### src/rtl/led_pulse_stretcher_pkg.sv
// Shared definitions for the LED / buzzer pulse drivers.
//   lps_state_e  : FSM state encoding (IDLE, ON, GAP)
//   lps_clog2    : ceil(log2(value)), for deriving counter widths
//   lps_max      : larger of two unsigned values
package led_pulse_stretcher_pkg;

  typedef enum logic [1:0] {
    ST_IDLE = 2'd0,
    ST_ON   = 2'd1,
    ST_GAP  = 2'd2
  } lps_state_e;

  function automatic int unsigned lps_clog2(input int unsigned value);
    int unsigned r;
    r = 0;
    for (int unsigned i = 0; i < 32; i++) begin
      if ((64'd1 << i) < 64'(value)) r = i + 1;
    end
    return r;
  endfunction

  function automatic int unsigned lps_max(input int unsigned a, input int unsigned b);
    return (a > b) ? a : b;
  endfunction

endpackage

### src/rtl/led_pulse_stretcher_interval_timer.sv
// Interval timer: loadable down-counter used for both ON and GAP timing.
// Counts down by one per clock and rests at zero.
//   clk, rst_n  : clock, asynchronous active-low reset (count -> 0)
//   clear_i     : synchronous force to zero (highest priority)
//   load_i      : load load_val_i on the next edge
//   load_val_i  : reload value (interval length minus one)
//   zero_o      : count is zero (decoded from the count register)
module led_pulse_stretcher_interval_timer
  import led_pulse_stretcher_pkg::*;
#(
  parameter int CNT_W = 8
) (
  input  logic             clk,
  input  logic             rst_n,
  input  logic             clear_i,
  input  logic             load_i,
  input  logic [CNT_W-1:0] load_val_i,
  output logic             zero_o
);

  logic [CNT_W-1:0] count_q;
  logic [CNT_W-1:0] count_d;

  always_comb begin
    count_d = count_q;
    if (clear_i) begin
      count_d = '0;
    end else if (load_i) begin
      count_d = load_val_i;
    end else if (count_q != '0) begin
      count_d = count_q - 1'b1;
    end
  end

  always_ff @(posedge clk or negedge rst_n) begin
    if (!rst_n) begin
      count_q <= '0;
    end else begin
      count_q <= count_d;
    end
  end

  assign zero_o = (count_q == '0);

endmodule

### src/rtl/led_pulse_stretcher.sv
// LED pulse stretcher: turns single-cycle event strobes into visible LED
// blinks of fixed on-time separated by a guaranteed off-gap. Events that
// arrive while a pulse or gap is running are queued as a saturating count,
// so every accepted event becomes exactly one blink.
//   clk          : system clock, rising edge
//   rst_n        : asynchronous active-low reset
//   trig_in      : event strobe, one event per high cycle
//   clear_in     : synchronous abort of pulse and queue, clears overflow
//   led_out      : registered LED drive, active high
//   busy_out     : registered, high in ON or GAP
//   pending_out  : registered count of queued events not yet shown
//   overflow_out : registered sticky flag, an event was dropped at saturation
module led_pulse_stretcher
  import led_pulse_stretcher_pkg::*;
#(
  parameter int ON_CLOCKS   = 256,
  parameter int GAP_CLOCKS  = 256,
  parameter int CNT_W       = 8,
  parameter int MAX_PENDING = 7,
  parameter int PEND_W      = 3
) (
  input  logic              clk,
  input  logic              rst_n,
  input  logic              trig_in,
  input  logic              clear_in,
  output logic              led_out,
  output logic              busy_out,
  output logic [PEND_W-1:0] pending_out,
  output logic              overflow_out
);

  localparam int unsigned MIN_CNT_W =
    (lps_clog2(lps_max(ON_CLOCKS, GAP_CLOCKS)) < 1) ? 1 :
     lps_clog2(lps_max(ON_CLOCKS, GAP_CLOCKS));
  localparam int unsigned MIN_PEND_W = lps_clog2(MAX_PENDING + 1);

  localparam logic [CNT_W-1:0]  ON_LOAD  = CNT_W'(ON_CLOCKS - 1);
  localparam logic [CNT_W-1:0]  GAP_LOAD = CNT_W'(GAP_CLOCKS - 1);
  localparam logic [PEND_W-1:0] PEND_MAX = PEND_W'(MAX_PENDING);

  if (ON_CLOCKS < 1 || GAP_CLOCKS < 1 || MAX_PENDING < 1) begin : g_bad_param
    $error("led_pulse_stretcher: ON_CLOCKS, GAP_CLOCKS and MAX_PENDING must be >= 1");
  end
  if (CNT_W < MIN_CNT_W) begin : g_bad_cnt_w
    $error("led_pulse_stretcher: CNT_W too narrow for ON_CLOCKS/GAP_CLOCKS");
  end
  if (PEND_W < MIN_PEND_W) begin : g_bad_pend_w
    $error("led_pulse_stretcher: PEND_W too narrow for MAX_PENDING");
  end

  lps_state_e        state_q, state_d;
  logic              led_q, led_d;
  logic              busy_q, busy_d;
  logic [PEND_W-1:0] pend_q, pend_d;
  logic              ovf_q, ovf_d;

  logic              tmr_clear;
  logic              tmr_load;
  logic [CNT_W-1:0]  tmr_val;
  logic              tmr_zero;

  logic              gap_end;
  logic              direct;
  logic              take;
  logic              add;

  led_pulse_stretcher_interval_timer #(
    .CNT_W (CNT_W)
  ) u_timer (
    .clk        (clk),
    .rst_n      (rst_n),
    .clear_i    (tmr_clear),
    .load_i     (tmr_load),
    .load_val_i (tmr_val),
    .zero_o     (tmr_zero)
  );

  // A trigger landing on the last GAP cycle with an empty queue starts the
  // next pulse itself, so it must not also be counted into the queue.
  assign gap_end = (state_q == ST_GAP) && tmr_zero;
  assign take    = gap_end && (pend_q != '0);
  assign direct  = gap_end && (pend_q == '0) && trig_in;
  assign add     = trig_in && (state_q != ST_IDLE) && !direct;

  always_comb begin
    state_d   = state_q;
    pend_d    = pend_q;
    ovf_d     = ovf_q;
    tmr_clear = 1'b0;
    tmr_load  = 1'b0;
    tmr_val   = ON_LOAD;

    if (clear_in) begin
      state_d   = ST_IDLE;
      pend_d    = '0;
      ovf_d     = 1'b0;
      tmr_clear = 1'b1;
    end else begin
      unique case (state_q)
        ST_IDLE: begin
          if (trig_in) begin
            state_d  = ST_ON;
            tmr_load = 1'b1;
            tmr_val  = ON_LOAD;
          end
        end
        ST_ON: begin
          if (tmr_zero) begin
            state_d  = ST_GAP;
            tmr_load = 1'b1;
            tmr_val  = GAP_LOAD;
          end
        end
        ST_GAP: begin
          if (tmr_zero) begin
            if ((pend_q != '0) || trig_in) begin
              state_d  = ST_ON;
              tmr_load = 1'b1;
              tmr_val  = ON_LOAD;
            end else begin
              state_d  = ST_IDLE;
            end
          end
        end
        default: begin
          state_d = ST_IDLE;
        end
      endcase

      if (add && take) begin
        pend_d = pend_q;
      end else if (add) begin
        if (pend_q == PEND_MAX) begin
          ovf_d = 1'b1;
        end else begin
          pend_d = pend_q + 1'b1;
        end
      end else if (take) begin
        pend_d = pend_q - 1'b1;
      end
    end
  end

  // Outputs are registered from the next state so they line up with state_q.
  assign led_d  = (state_d == ST_ON);
  assign busy_d = (state_d != ST_IDLE);

  always_ff @(posedge clk or negedge rst_n) begin
    if (!rst_n) begin
      state_q <= ST_IDLE;
      led_q   <= 1'b0;
      busy_q  <= 1'b0;
      pend_q  <= '0;
      ovf_q   <= 1'b0;
    end else begin
      state_q <= state_d;
      led_q   <= led_d;
      busy_q  <= busy_d;
      pend_q  <= pend_d;
      ovf_q   <= ovf_d;
    end
  end

  assign led_out      = led_q;
  assign busy_out     = busy_q;
  assign pending_out  = pend_q;
  assign overflow_out = ovf_q;

endmodule

### config.mk
export PLATFORM = ihp-sg13g2
export DESIGN_NAME = led_pulse_stretcher
export DESIGN_NICKNAME = d
export VERILOG_FILES = /design/src/rtl/led_pulse_stretcher_pkg.sv /design/src/rtl/led_pulse_stretcher_interval_timer.sv /design/src/rtl/led_pulse_stretcher.sv
export SDC_FILE = /design/constraint.sdc
export NUM_CORES = 1
export LEC_CHECK = 0
export ABC_AREA = 1
export BUFFER_PORTS_ARGS = -buffer_cell sg13g2_buf_2
export CAP_MARGIN = 0
export CORE_AREA = 18 18 81 84
export DETAILED_ROUTE_END_ITERATION = 10
export DIE_AREA = 0 0 99 102
export GPL_TIMING_DRIVEN = 1
export PLACE_DENSITY = 0.59
export SLEW_MARGIN = 20
export SYNTH_ARGS = -nofsm -noshare
export SYNTH_HDL_FRONTEND = slang
export SYNTH_SLANG_ARGS = --single-unit
### constraint.sdc
create_clock -name clk -period 1.5 [get_ports clk]
set_input_delay 0.3 -clock clk [delete_from_list [all_inputs] [get_ports clk]]
set_output_delay 0.3 -clock clk [all_outputs]
set_load 0.02 [all_outputs]
### Word level (Yosys, flattened, before mapping)

Cells that the tools add are included.
Widths: inputs -> output; s select.

| cells by class | value |
|---|---|
| reductions and logical operators | 22 |
| equal/unequal tests | 6 |
| bitwise gates (word level) | 0 |
| multipliers | 0 |
| div/mod/pow operators | 0 |
| muxes and demuxes | 25 |
| shifts and indexed selects | 0 |
| $lt $le $gt $ge | 0 |
| add/subtract/negate cells | 3 |

Operator list:

| operator | number |
|---|---|
| $mux 8 | 3 |
| $mux 3 | 5 |
| $mux 1 | 11 |
| $reduce_bool 3->1 | 3 |
| $logic_not 8->1 | 1 |
| $mux 2 | 4 |
| $reduce_bool 2->1 | 4 |
| $reduce_bool 8->1 | 1 |
| $sub 8x1->8 const B | 1 |
| $logic_and 1x1->1 | 7 |
| $pmux 2 s3 | 1 |
| $reduce_and 3->1 | 2 |
| $eq 2x1->1 const B | 2 |
| $add 3x1->3 const B | 1 |
| $eq 3x3->1 const B | 1 |
| $logic_not 3->1 | 1 |
| $ne 3x3->1 const B | 1 |
| $pmux 1 s3 | 1 |
| $sub 3x1->3 const B | 1 |
| $eq 2x2->1 const B | 1 |
| $logic_not 2->1 | 1 |
| $ne 2x2->1 const B | 1 |
| $logic_not 1->1 | 1 |
| $logic_or 1x1->1 | 1 |

| storage, ports and cells | value |
|---|---|
| bits in registers | 16 |
| bits in writable memories | 0 |
| memories kept | 0 |
| bits in read-only memories | 0 |
| latch bits | 0 |
| output and inout port bits | 6 |
| bits of input ports | 4 |

### Depth between registers and ports, before layout

Gate-level depths: netlist of run 1.

| depth | value |
|---|---|
| word-level depth | 9 |
| mapped depth | 12 |
| gate-level depth less buffers | 11 |

### Modules after synthesis

From an unflattened synthesis of run 1, not the netlist that was laid out.

| unflattened totals | value |
|---|---|
| cell total of the unflattened synthesis | 128 |
| area, all modules | 1,745.5 sq um |

Modules (own cells, without submodules):

| module | sequential area each (sq um) | cells an instance | area each (sq um) | instances |
|---|---|---|---|---|
| led_pulse_stretcher | 342.9 | 64 | 881.8 | 1 |
| led_pulse_stretcher_interval_timer | 391.9 | 64 | 863.7 | 1 |

### Worst setup path after synthesis of run 1

No wires, ideal clock.

| timing path | value |
|---|---|
| path type | register to register |
| start point | register u_timer.count_q[0] |
| end point | register u_timer.count_q[1] |
| library setup time | 122 ps |
| slack | 345 ps |
| data required time | 1,378 ps |
| path buffers | 1 |
| data arrival time | 1,033 ps |
| stages on the path, launching flop included | 11 |
| cells stage by stage | dfrbpq_1 > nor2_2 > nand3_1 > nor3_2 > nand3_1 > buf_4 > nor3_2 > a21oi_2 > nand3_1 > nand2_2 > nor2_1 |

| on the way | value |
|---|---|
| word-level cells in the longest chain between the ends | 6 |
| elaborated cells on any way between the ends | 11 |
| those cells by class | add/sub (1); mux (7); reduce/logical (3) |

Ends and longest elaborated chain:

| element | RTL line | text |
|---|---|---|
| start: declaration | led_pulse_stretcher_interval_timer.sv:21 | `logic [CNT_W-1:0] count_q;` |
| start signal: assignment | led_pulse_stretcher_interval_timer.sv:39 | `count_q <= count_d;` |
| parallel branches: the longest is 6 deep, another holds $sub 8x1->8 | - |  |

Parallel ways; which one is timed is not known. The select of a mux whose other input is x is not followed.
A chain may end at the register's enable or synchronous reset.

### Worst setup path in the final report of run 1

| timing path | value |
|---|---|
| start point | register u_timer.count_q[1] |
| end point | register pend_q[0] (netlist: pending_out[0]) |

| on the way | value |
|---|---|
| word-level cells in the longest chain between the ends | 9 |
| elaborated cells on any way between the ends | 15 |
| those cells by class | eq/ne (2); mux (3); reduce/logical (10) |

Ends and longest elaborated chain:

| element | RTL line | text |
|---|---|---|
| $logic_not 8->1 (*) | led_pulse_stretcher_interval_timer.sv:43 | `assign zero_o = (count_q == '0);` |
| $logic_and 1x1->1 (*) | led_pulse_stretcher.sv:80 | `assign gap_end = (state_q == ST_GAP) && tmr_zero;` |
| $logic_and 1x1->1 (2 in series) | led_pulse_stretcher.sv:82 | `assign direct = gap_end && (pend_q == '0) && trig_in;` |
| $logic_not 1->1 | led_pulse_stretcher.sv:83 | `assign add = trig_in && (state_q != ST_IDLE) && !direct;` |
| $logic_and 1x1->1 | led_pulse_stretcher.sv:83 |  |
| $logic_and 1x1->1 or $mux 3 (tied branches) | led_pulse_stretcher.sv:130, led_pulse_stretcher.sv:132 |  |
| $ne 2x2->1 (no line) or $mux 3 (tied branches) | - |  |
| $reduce_and 3->1 (no line) or $mux 3 (tied branches) | - |  |
| end signal: assignment | led_pulse_stretcher.sv:159 | `pend_q <= pend_d;` |
| end: declaration | led_pulse_stretcher.sv:54 | `logic [PEND_W-1:0] pend_q, pend_d;` |

Every way passes the cells marked *; elsewhere a longest branch is shown, timed or not. The select of a mux whose other input is x is not followed.

==> metrics.md, run 1 <==
| Metric | Value |
|---|---|
| Final worst slack | `0.111 ns` |
| Max Root-Sink Buffers | `2` |
| Most frequent cells in the layout | `inv_1, nand2_1, buf_2, nor2_1, dfrbpq_1` |
| Placer's final routability congestion estimate | `0.470` |
| Largest family of logic cells by synthesized area | `simple AND/OR/NAND/NOR gates` |
| H-Tree Depth | `2` |
| Post-Syn Area | `1570 sq um` |
| Hold Vio Cnt, Final | `0` |
| Die X | `99 microns` |
| Post-Synthesis Cells | `117` |
| CTS tree | `done` |
| Worst setup EP type | `flip-flop` |
| Commonest non-fill, non-tap cell in the layout | `inv_1` |
| CP required | `1.57 ns` |
| Post-synth top area share | `46.9%` |
| Largest net degree at the start of global routing | `9` |
| Starting density of the core | `39.1%` |
| Core Util, Final | `44.6%` |
| Syn nets | `121` |
| Synth Register Bits | `15` |
| Reg2reg path depth | `13` |
| PortBufs | `9` |
| Tot Pwr | `948 uW` |
| Post-DP Area | `1650 sq um` |
| Core Area | `4010 sq um` |
| Routed Antenna Nets | `0` |
| Leading area contributor after synthesis | `dfrbpq_1` |
| GR Util All Layers | `4.01%` |
| Synth Area per Inst | `13.4 sq um` |
| Post-synthesis compound-gate area fraction | `4.75%` |
| Vias/cell | `5.39` |
| Clk slew on worst S/H paths | `0.05 ns` |
| Worst-Skew Late Latency | `0.19 ns` |
| Max-fanout violation count | `0` |
| Fmax | `720 MHz` |
| Total of max-cap violations | `0` |
| CP arrival | `1.46 ns` |
| Final setup violation count | `0` |
| Clock root buffer | `buf_2` |
| DRT Pass-1 Iters | `4` |
| Outcome | `finished clean` |
| Leakage | `0.141 uW` |
| Actual slew at the worst max-slew pin | `0.225 ns` |
| Simple-gate portion of the synthesized area | `39.1%` |
| Initial DRC count | `49` |
| Aggregate routed wire length | `2580 microns` |
| Die Y | `102 microns` |
| CP max FO | `7` |
| Seq/Total Area, Yosys | `46.9%` |
| Fin crit share | `92.6%` |
| Vias in the first global route | `780` |
| Total CTS buffers | `5` |
| Top post-synthesis cells by area | `dfrbpq_1, nand2_1, inv_1` |
| Final Instance Area | `1790 sq um` |
| Final routed DRC violation total | `0` |
| XOR/XNOR share of the synthesized area | `0.926%` |
| Clock tree sinks | `15` |
| Slew Limit Fails | `0` |
| Minimum clock period | `1.39 ns` |
| Hold Crit Class | `primary input to flip-flop` |
| Initial antenna violation count | `0` |
| Final Net Count | `147` |
| Worst hold path depth | `2` |
| Routed wire per std cell | `18.1 microns` |
| Setup CP Type | `flip-flop to flip-flop` |
| Clock Skews | `0.00598 ns` |
| Std cell rows | `17` |
| Pwr/cell area | `530 nW/um^2` |
| Vias | `765` |
| Slew margin rel. | `91.0%` |
| Placed wire-length estimate | `1950 microns` |
| Length of routed wiring on Metal2 | `1530 microns` |
| Setup total negative slack | `0 ns` |
| ANT cells | `0` |
| Mux share of post-synthesis cell area | `0%` |
| RSZ-0062 raised after global routing | `true` |
| First-pass GRT wire length | `4330 microns` |
| DR WL Metal4 | `11 microns` |
| Ys Warns | `1` |
| CP startpoint kind | `flip-flop` |
| Yosys cell types | `19` |
| Area grow syn2layout | `14.1%` |
| Ports | `10` |
| DP Worst Slack | `0.0928 ns` |
| Max VDD drop | `3.26 mV` |
| Full die area | `10100 sq um` |
| Metal3 WL | `1030 microns` |
| Tap cells | `0` |
| Share of layout cells above drive strength 1 | `19.7%` |
| Grt ovf | `0` |
-- final timing paths --
path                                    startpoint                  to  slack, ns
worst max-delay path            u_timer.count_q[1]      pending_out[0]       0.11
worst min-delay path                      clear_in        overflow_out       0.26
worst max register to register  u_timer.count_q[1]      pending_out[0]       0.11
worst min register to register        overflow_out        overflow_out       0.30
max in group asynchronous                    rst_n  u_timer.count_q[6]       0.84
min in group asynchronous                    rst_n             led_out       0.36
-- kinds of logic after synthesis --
family / Yosys count
and+or+nand+nor: 72
buffers and inverters: 22
DFF: 15
AOI/OAI and AO/OA: 7
xor gates and xnor gates: 1
-- metal layers --
metal,up-vias,GRT usage (%),part of all wire (%)
Metal2,328,10.0,59
Metal3,7,6.35,40
Metal1,430,-,-
Metal4,0,0,0.43
Metal5,-,0,0
-- synth_stat cells --
cell,instances
a21oi_1,4
a21oi_2,2
buf_4,1
dfrbpq_1,15
inv_1,20
inv_2,1
nand2_1,22
nand2_2,1
nand3_1,12
nand3b_1,1
nand4_1,3
nor2_1,15
nor2_2,1
nor2b_1,7
nor3_1,7
nor3_2,2
o21ai_1,1
or2_1,1
xnor2_1,1
-- worst max-delay path, stage by stage (launching register included) --
cell and delay, ns:
dfrbpq_2 0.20, nor2_2 0.09, nand3_1 0.14, nor3_2 0.13
nand3_1 0.11, buf_4 0.11, buf_1 0.09, nor2_2 0.06
nand2_1 0.08, nand2_1 0.04, nand2_1 0.05, nand2_1 0.06
nand3_1 0.07, nand2_1 0.04
-- area by class of cell --
| cell class | count | area, sq um |
|---|---|---|
| clock buffers | 5 | 45.4 |
| clock inverters | 1 | 5.44 |
| fillers | 269 | 2220 |
| inverters | 21 | 116 |
| multi-input cells | 80 | 713 |
| flip-flops and latches | 15 | 738 |
| repair buffers | 20 | 171 |
-- per-stage QoR --
stage,cells,hold WS (ns)
2_1_floorplan,117,0.327
3_3_place_gp,127,0.287
3_5_place_dp,127,0.289
4_1_cts,133,0.254
5_1_grt,142,0.247
6_report,142,0.265
-- power by group --
part           internal [uW]  switching (uW)  total [uW]
registers                600            21.1         621
logic                   69.3            98.5         168
clock network           67.8            91.7         160
total                    737             211         948
-- timing repair --
item / in CTS / in global routing
hold buffers: 0 / 0
setup buffers: 0 / 9
setup endpoints to repair: 0 / 12
gates resized for setup: 0 / 8
-- registers in the layout, indices dropped and copies added (netlist names) --
signal           flops
u_timer.count_q      8
pending_out          3
busy_out             1
led_out              1
overflow_out         1
state_q              1
Power figures use the tool's default switching activity.
==> run 2: changes to the inputs <==
SETUP_SLACK_MARGIN = 0.4   (was not set)
==> metrics.md, run 2 (synthesis results as in run 1) <==
| Metric | Value |
|---|---|
| Placed wire-length estimate | `2000 microns` |
| Routed Antenna Nets | `0` |
| Total of max-cap violations | `0` |
| Fmax | `731 MHz` |
| Vias/cell | `5.31` |
| Clock tree sinks | `15` |
| Gate power share | `22.4%` |
| Setup CP Type | `flip-flop to flip-flop` |
| Core Area | `4010 sq um` |
| Clock root buffer | `buf_2` |
| Aggregate routed wire length | `3100 microns` |
| Outcome | `finished clean` |
| Routed wire per std cell | `18.7 microns` |
| Critical path origin | `u_timer.count_q[0]` |
| Ports | `10` |
| Max Root-Sink Buffers | `2` |
| Fin crit share | `91.2%` |
| Final routed DRC violation total | `0` |
| Placer's final routability congestion estimate | `0.457` |
| Grt ovf | `0` |
| Die X | `99 microns` |
| Total CTS buffers | `5` |
| CP required | `1.55 ns` |
| Core Util, Final | `50.1%` |
| Initial DRC count | `74` |
| GR Util All Layers | `4.62%` |
| Initial antenna violation count | `0` |
| Reg-to-reg slack, setup | `0.13 ns` |
| Area grow syn2layout | `28.1%` |
| Seq pwr share | `62.2%` |
| Max-fanout violation count | `0` |
| Tap cells | `0` |
| Origin of the worst min-delay path | `clear_in` |
| Register with the most flip-flops | `u_timer.count_q` |
| CP arrival | `1.42 ns` |
| Reg2reg path depth | `11` |
| Pwr/cell area | `497 nW/um^2` |
| Minimum clock period | `1.37 ns` |
| ANT cells | `0` |
| Clk slew on worst S/H paths | `0.05 ns` |
| Most frequent cells in the layout | `buf_1, buf_2, inv_1, nand2_1, dfrbpq_1` |
| H-Tree Depth | `2` |
| DRT Pass-1 Iters | `4` |
| Slew margin rel. | `91.3%` |
| CTS tree | `done` |
| Worst-Skew Late Latency | `0.18 ns` |
| Setup total negative slack | `0 ns` |
| RSZ-0062 raised after global routing | `true` |
| Hold Crit Class | `primary input to flip-flop` |
| Int Pwr | `767 uW` |
| Worst r2r dst | `u_timer.count_q[5]` |
| PortBufs | `9` |
| Vias | `882` |
| Fill count | `241` |
| Switching portion of total power | `23.2%` |
| Max VDD drop | `3.60 mV` |
| Clock share of power | `15.4%` |
| Full die area | `10100 sq um` |
| CP startpoint kind | `flip-flop` |
| Actual slew at the worst max-slew pin | `0.219 ns` |
| Vias in the first global route | `839` |
| Max reg flops | `8` |
| Share of layout cells above drive strength 1 | `24.7%` |
| Post-CTS Hold Buffers | `0` |
| Slew Limit Fails | `0` |
| Worst r2r src | `u_timer.count_q[0]` |
| Commonest non-fill, non-tap cell in the layout | `buf_1` |
| Clock Skews | `0.00520 ns` |
| Die Y | `102 microns` |
| Largest net degree at the start of global routing | `9` |
| Final Net Count | `171` |
| First-pass GRT wire length | `4980 microns` |
| Sw power | `232 uW` |
| Worst setup EP type | `flip-flop` |
| Std cell rows | `17` |
| Worst hold path depth | `2` |
| Final setup violation count | `0` |
| Leakage | `0.134 uW` |
| CP max FO | `8` |
| Worst Hold End | `overflow_out` |
| Hold Vio Cnt, Final | `0` |
| Starting density of the core | `39.1%` |
## run 2: changes by cell type in the layout (fill, tap and decap cells not counted), sizes merged
cell  before  now
buf       25   49
## run 2: worst max-delay path by stage
stage / to / slack [ns] / depth (start not counted)
floorplan: u_timer.count_q[1] / 0.35 / 10
global placement: u_timer.count_q[5] / 0.13 / 10
detailed placement: u_timer.count_q[5] / 0.07 / 10
CTS: u_timer.count_q[5] / 0.18 / 10
global route: pending_out[1] / 0.004 / 14
finish: u_timer.count_q[5] / 0.13 / 11
## run 2: layout make-up
| cell class | count | area, sq um | share of cell area, % |
|---|---|---|---|
| clock inverters | 1 | 5.44 | 0.271 |
| flip-flops and latches | 15 | 737 | 36.7 |
| multi-input cells | 80 | 755 | 37.6 |
| clock buffers | 5 | 45.4 | 2.26 |
| repair buffers | 44 | 345 | 17.2 |
| inverters | 21 | 122 | 6.05 |
## run 2: critical path: stages, from the launching register on
cell and delay, ns:
dfrbpq_2 0.19, nor2_2 0.08, nand3_1 0.10, buf_1 0.10, nor3_2 0.09, nand3_1 0.11
buf_2 0.12, inv_2 0.04, nand3_1 0.11, nand3_1 0.09, nand2_2 0.14, nor2_1 0.09
## run 2: timing repair
action	in CTS	in global routing
setup buffers	25	8
pin swaps	9	8
endpoints found under the setup margin	15	15
gates resized for setup	11	5
## run 2: power by group through the flow
stage	registers [uW]	logic [uW]	clock network [uW]
after floorplan	629	108	0
after global placement	626	153	0
after detailed placement	626	155	0
after CTS	620	198	160
after global routing	624	248	180
final	621	224	154
## run 2: routing by layer
layer | wire length, microns | track usage, % | vias up
Metal3 | 1160 | 6.21 | 21
Metal4 | 107 | 0 | 0
Metal5 | 0 | 0 | -
Metal1 | - | - | 481
Metal2 | 1830 | 13.0 | 380
## run 2: metrics by stage
stage	total power, uW	cell area, sq um	setup slack [ns]	hold slack [ns]	std cells
floorplan	737	1570	0.345	0.327	117
global placement	779	1660	0.128	0.279	127
detailed placement	781	1660	0.0695	0.285	127
CTS	978	1930	0.181	0.252	158
global route	1050	2010	0.00377	0.241	166
finish	999	2010	0.132	0.264	166
==> run 3: changes to the inputs <==
ABC_AREA = not set   (was 1)
CORE_AREA = 20 20 83 86   (was 18 18 81 84)
DIE_AREA = 0 0 103 106   (was 0 0 99 102)
PLACE_DENSITY = 0.61   (was 0.59)
SETUP_SLACK_MARGIN = not set   (was 0.4)
==> metrics.md, run 3 <==
| Metric | Value |
|---|---|
| Outcome | `finished clean` |
| DRT Pass-1 Iters | `4` |
| CP max FO | `6` |
| Full die area | `10900 sq um` |
| CP arrival | `1.25 ns` |
| Commonest non-fill, non-tap cell in the layout | `dfrbpq_1` |
| Max Root-Sink Buffers | `2` |
| PortBufs | `9` |
| Int Pwr | `725 uW` |
| Setup repair bufs after CTS | `0` |
| Final setup violation count | `0` |
| H-Tree Depth | `2` |
| Aggregate routed wire length | `2750 microns` |
| Setup total negative slack | `0 ns` |
| Predominant post-synthesis flop cell | `dfrbpq_1` |
| Ys Warns | `1` |
| Minimum clock period | `1.21 ns` |
| Std cell rows | `16` |
| Clock tree sinks | `15` |
| Clk slew on worst S/H paths | `0.05 ns` |
| Core Util, Final | `47.8%` |
| Die X | `103 microns` |
| Hold Vio Cnt, Final | `0` |
| Vias in the first global route | `823` |
| Critical path origin | `pending_out[0]` |
| Hold Crit Class | `primary input to flip-flop` |
| Post-synth top area share | `44.7%` |
| Synth Area per Inst | `15.2 sq um` |
| Setup CP Type | `flip-flop to flip-flop` |
| DR WL Metal4 | `89 microns` |
| Routed Antenna Nets | `0` |
| Post-Synthesis Cells | `108` |
| Placed wire-length estimate | `2100 microns` |
| Metal3 WL | `1190 microns` |
| Slew margin rel. | `83.1%` |
| Top-count cell post-synth | `dfrbpq_1` |
| Seq pwr share | `66.2%` |
| Synth Register Bits | `15` |
| Most frequent cells in the layout | `dfrbpq_1, a21oi_1, buf_2, buf_1, nor3_1` |
| Yosys cell types | `26` |
| First-pass GRT wire length | `4720 microns` |
| Vias | `824` |
| Gate power share | `16.9%` |
| RSZ-0062 raised after global routing | `false` |
| Largest net degree at the start of global routing | `9` |
| Die Y | `106 microns` |
| Sw power | `207 uW` |
| Total of max-cap violations | `0` |
| Final cell count without fillers | `129` |
| Core Area | `3770 sq um` |
| CTS tree | `done` |
| Max-fanout violation count | `0` |
| Leading area contributor after synthesis | `dfrbpq_1` |
| Cell Count Post-Placement | `123` |
| Worst r2r src | `pending_out[0]` |
| Fin crit share | `80.6%` |
| Routed wire per std cell | `21.3 microns` |
| Worst setup EP type | `flip-flop` |
| Placer's final routability congestion estimate | `0.466` |
| Origin of the worst min-delay path | `clear_in` |
| Tot Pwr | `932 uW` |
| Pwr/cell area | `517 nW/um^2` |
| Area grow syn2layout | `9.59%` |
| Post-CTS Hold Buffers | `0` |
| Leakage | `0.130 uW` |
| Grt ovf | `0` |
| ANT cells | `0` |
| Final routed DRC violation total | `0` |
| Total CTS buffers | `5` |
| Clock Skews | `0.00693 ns` |
| Switching portion of total power | `22.2%` |
| Post-Syn Area | `1650 sq um` |
| Clock share of power | `16.9%` |
| CP startpoint kind | `flip-flop` |
| Seq/Total Area, Yosys | `44.7%` |
| Share of layout cells above drive strength 1 | `13.2%` |
| Fmax | `827 MHz` |
| Top post-synthesis cells by area | `dfrbpq_1, a21oi_1, nor3_1` |
| Vias/cell | `6.39` |
| Slew Limit Fails | `0` |
| Post-CTS Resized | `0` |
| Actual slew at the worst max-slew pin | `0.423 ns` |
| Starting density of the core | `43.6%` |
| Max reg flops | `8` |
| Initial DRC count | `72` |
| Tap cells | `0` |
| Max VDD drop | `2.97 mV` |
| Final Net Count | `134` |
| Syn nets | `112` |
| Clock root buffer | `buf_2` |
| WHS | `0.257 ns` |
| CP required | `1.54 ns` |
| Worst-Skew Late Latency | `0.18 ns` |
| Ports | `10` |
| Length of routed wiring on Metal2 | `1470 microns` |
| Register with the most flip-flops | `u_timer.count_q` |
| Most common library cells after synthesis | `dfrbpq_1, a21oi_1, nor3_1` |
| Initial antenna violation count | `0` |
| GR Util All Layers | `3.98%` |
## run 3: stage by stage
step	instance area, sq um	setup slack (ns)
2_1_floorplan	1650	0.386
5_1_grt	1800	0.189
3_3_place_gp	1750	0.309
4_1_cts	1800	0.288
3_5_place_dp	1750	0.306
6_report	1800	0.291
## run 3: power by group through the flow
stage	clock (uW)	combinational [uW]	sequential, uW
2_1_floorplan	0	117	623
3_3_place_gp	0	158	621
3_5_place_dp	0	158	624
4_1_cts	163	159	617
5_1_grt	181	177	619
6_report	158	158	617
## run 3: cells by family (layout without fill, tap and decap cells)
kind of cell / count (synthesis) / count (layout) / synth area share, %
mux: 1 / 1 / 1.10
compound gates: 28 / 28 / 17.1
buf+inv: 9 / 30 / 4.63
simple gates: 55 / 55 / 32.5
flops: 15 / 15 / 44.7
## run 3: path summary, 6_finish.rpt
| kind | cells past startpoint | slack, ns | endpoint |
|---|---|---|---|
| max in group asynchronous | 2 | 0.84 | led_out |
| worst max register to register | 5 | 0.29 | u_timer.count_q[0] |
| worst max-delay path | 5 | 0.29 | u_timer.count_q[0] |
| worst min register to register | 2 | 0.29 | overflow_out |
| worst min-delay path | 2 | 0.26 | state_q[1] |
| min in group asynchronous | 1 | 0.37 | u_timer.count_q[3] |
## run 3: cell type report
type,count,area (sq um)
Fill cell,228,1970
Clock inverter,1,5.44
Multi-Input combinational cell,84,835
Timing Repair Buffer,20,161
Sequential cell,15,735
Inverter,4,21.8
Clock buffer,5,45.4
## run 3: critical path, cell delays in order (launching register included)
cell and delay [ns]:
dfrbpq_1 0.20, or3_1 0.17, a21oi_2 0.09, nor2_1 0.07
a221oi_1 0.39, a21oi_1 0.15
## run 3: routing by layer
metal / GRT usage, % / up-vias / share of wire (%)
Metal1: - / 439 / -
Metal2: 10.4 / 363 / 53
Metal4: 0 / 0 / 3.2
Metal3: 6.12 / 22 / 43
Metal5: 0 / - / 0
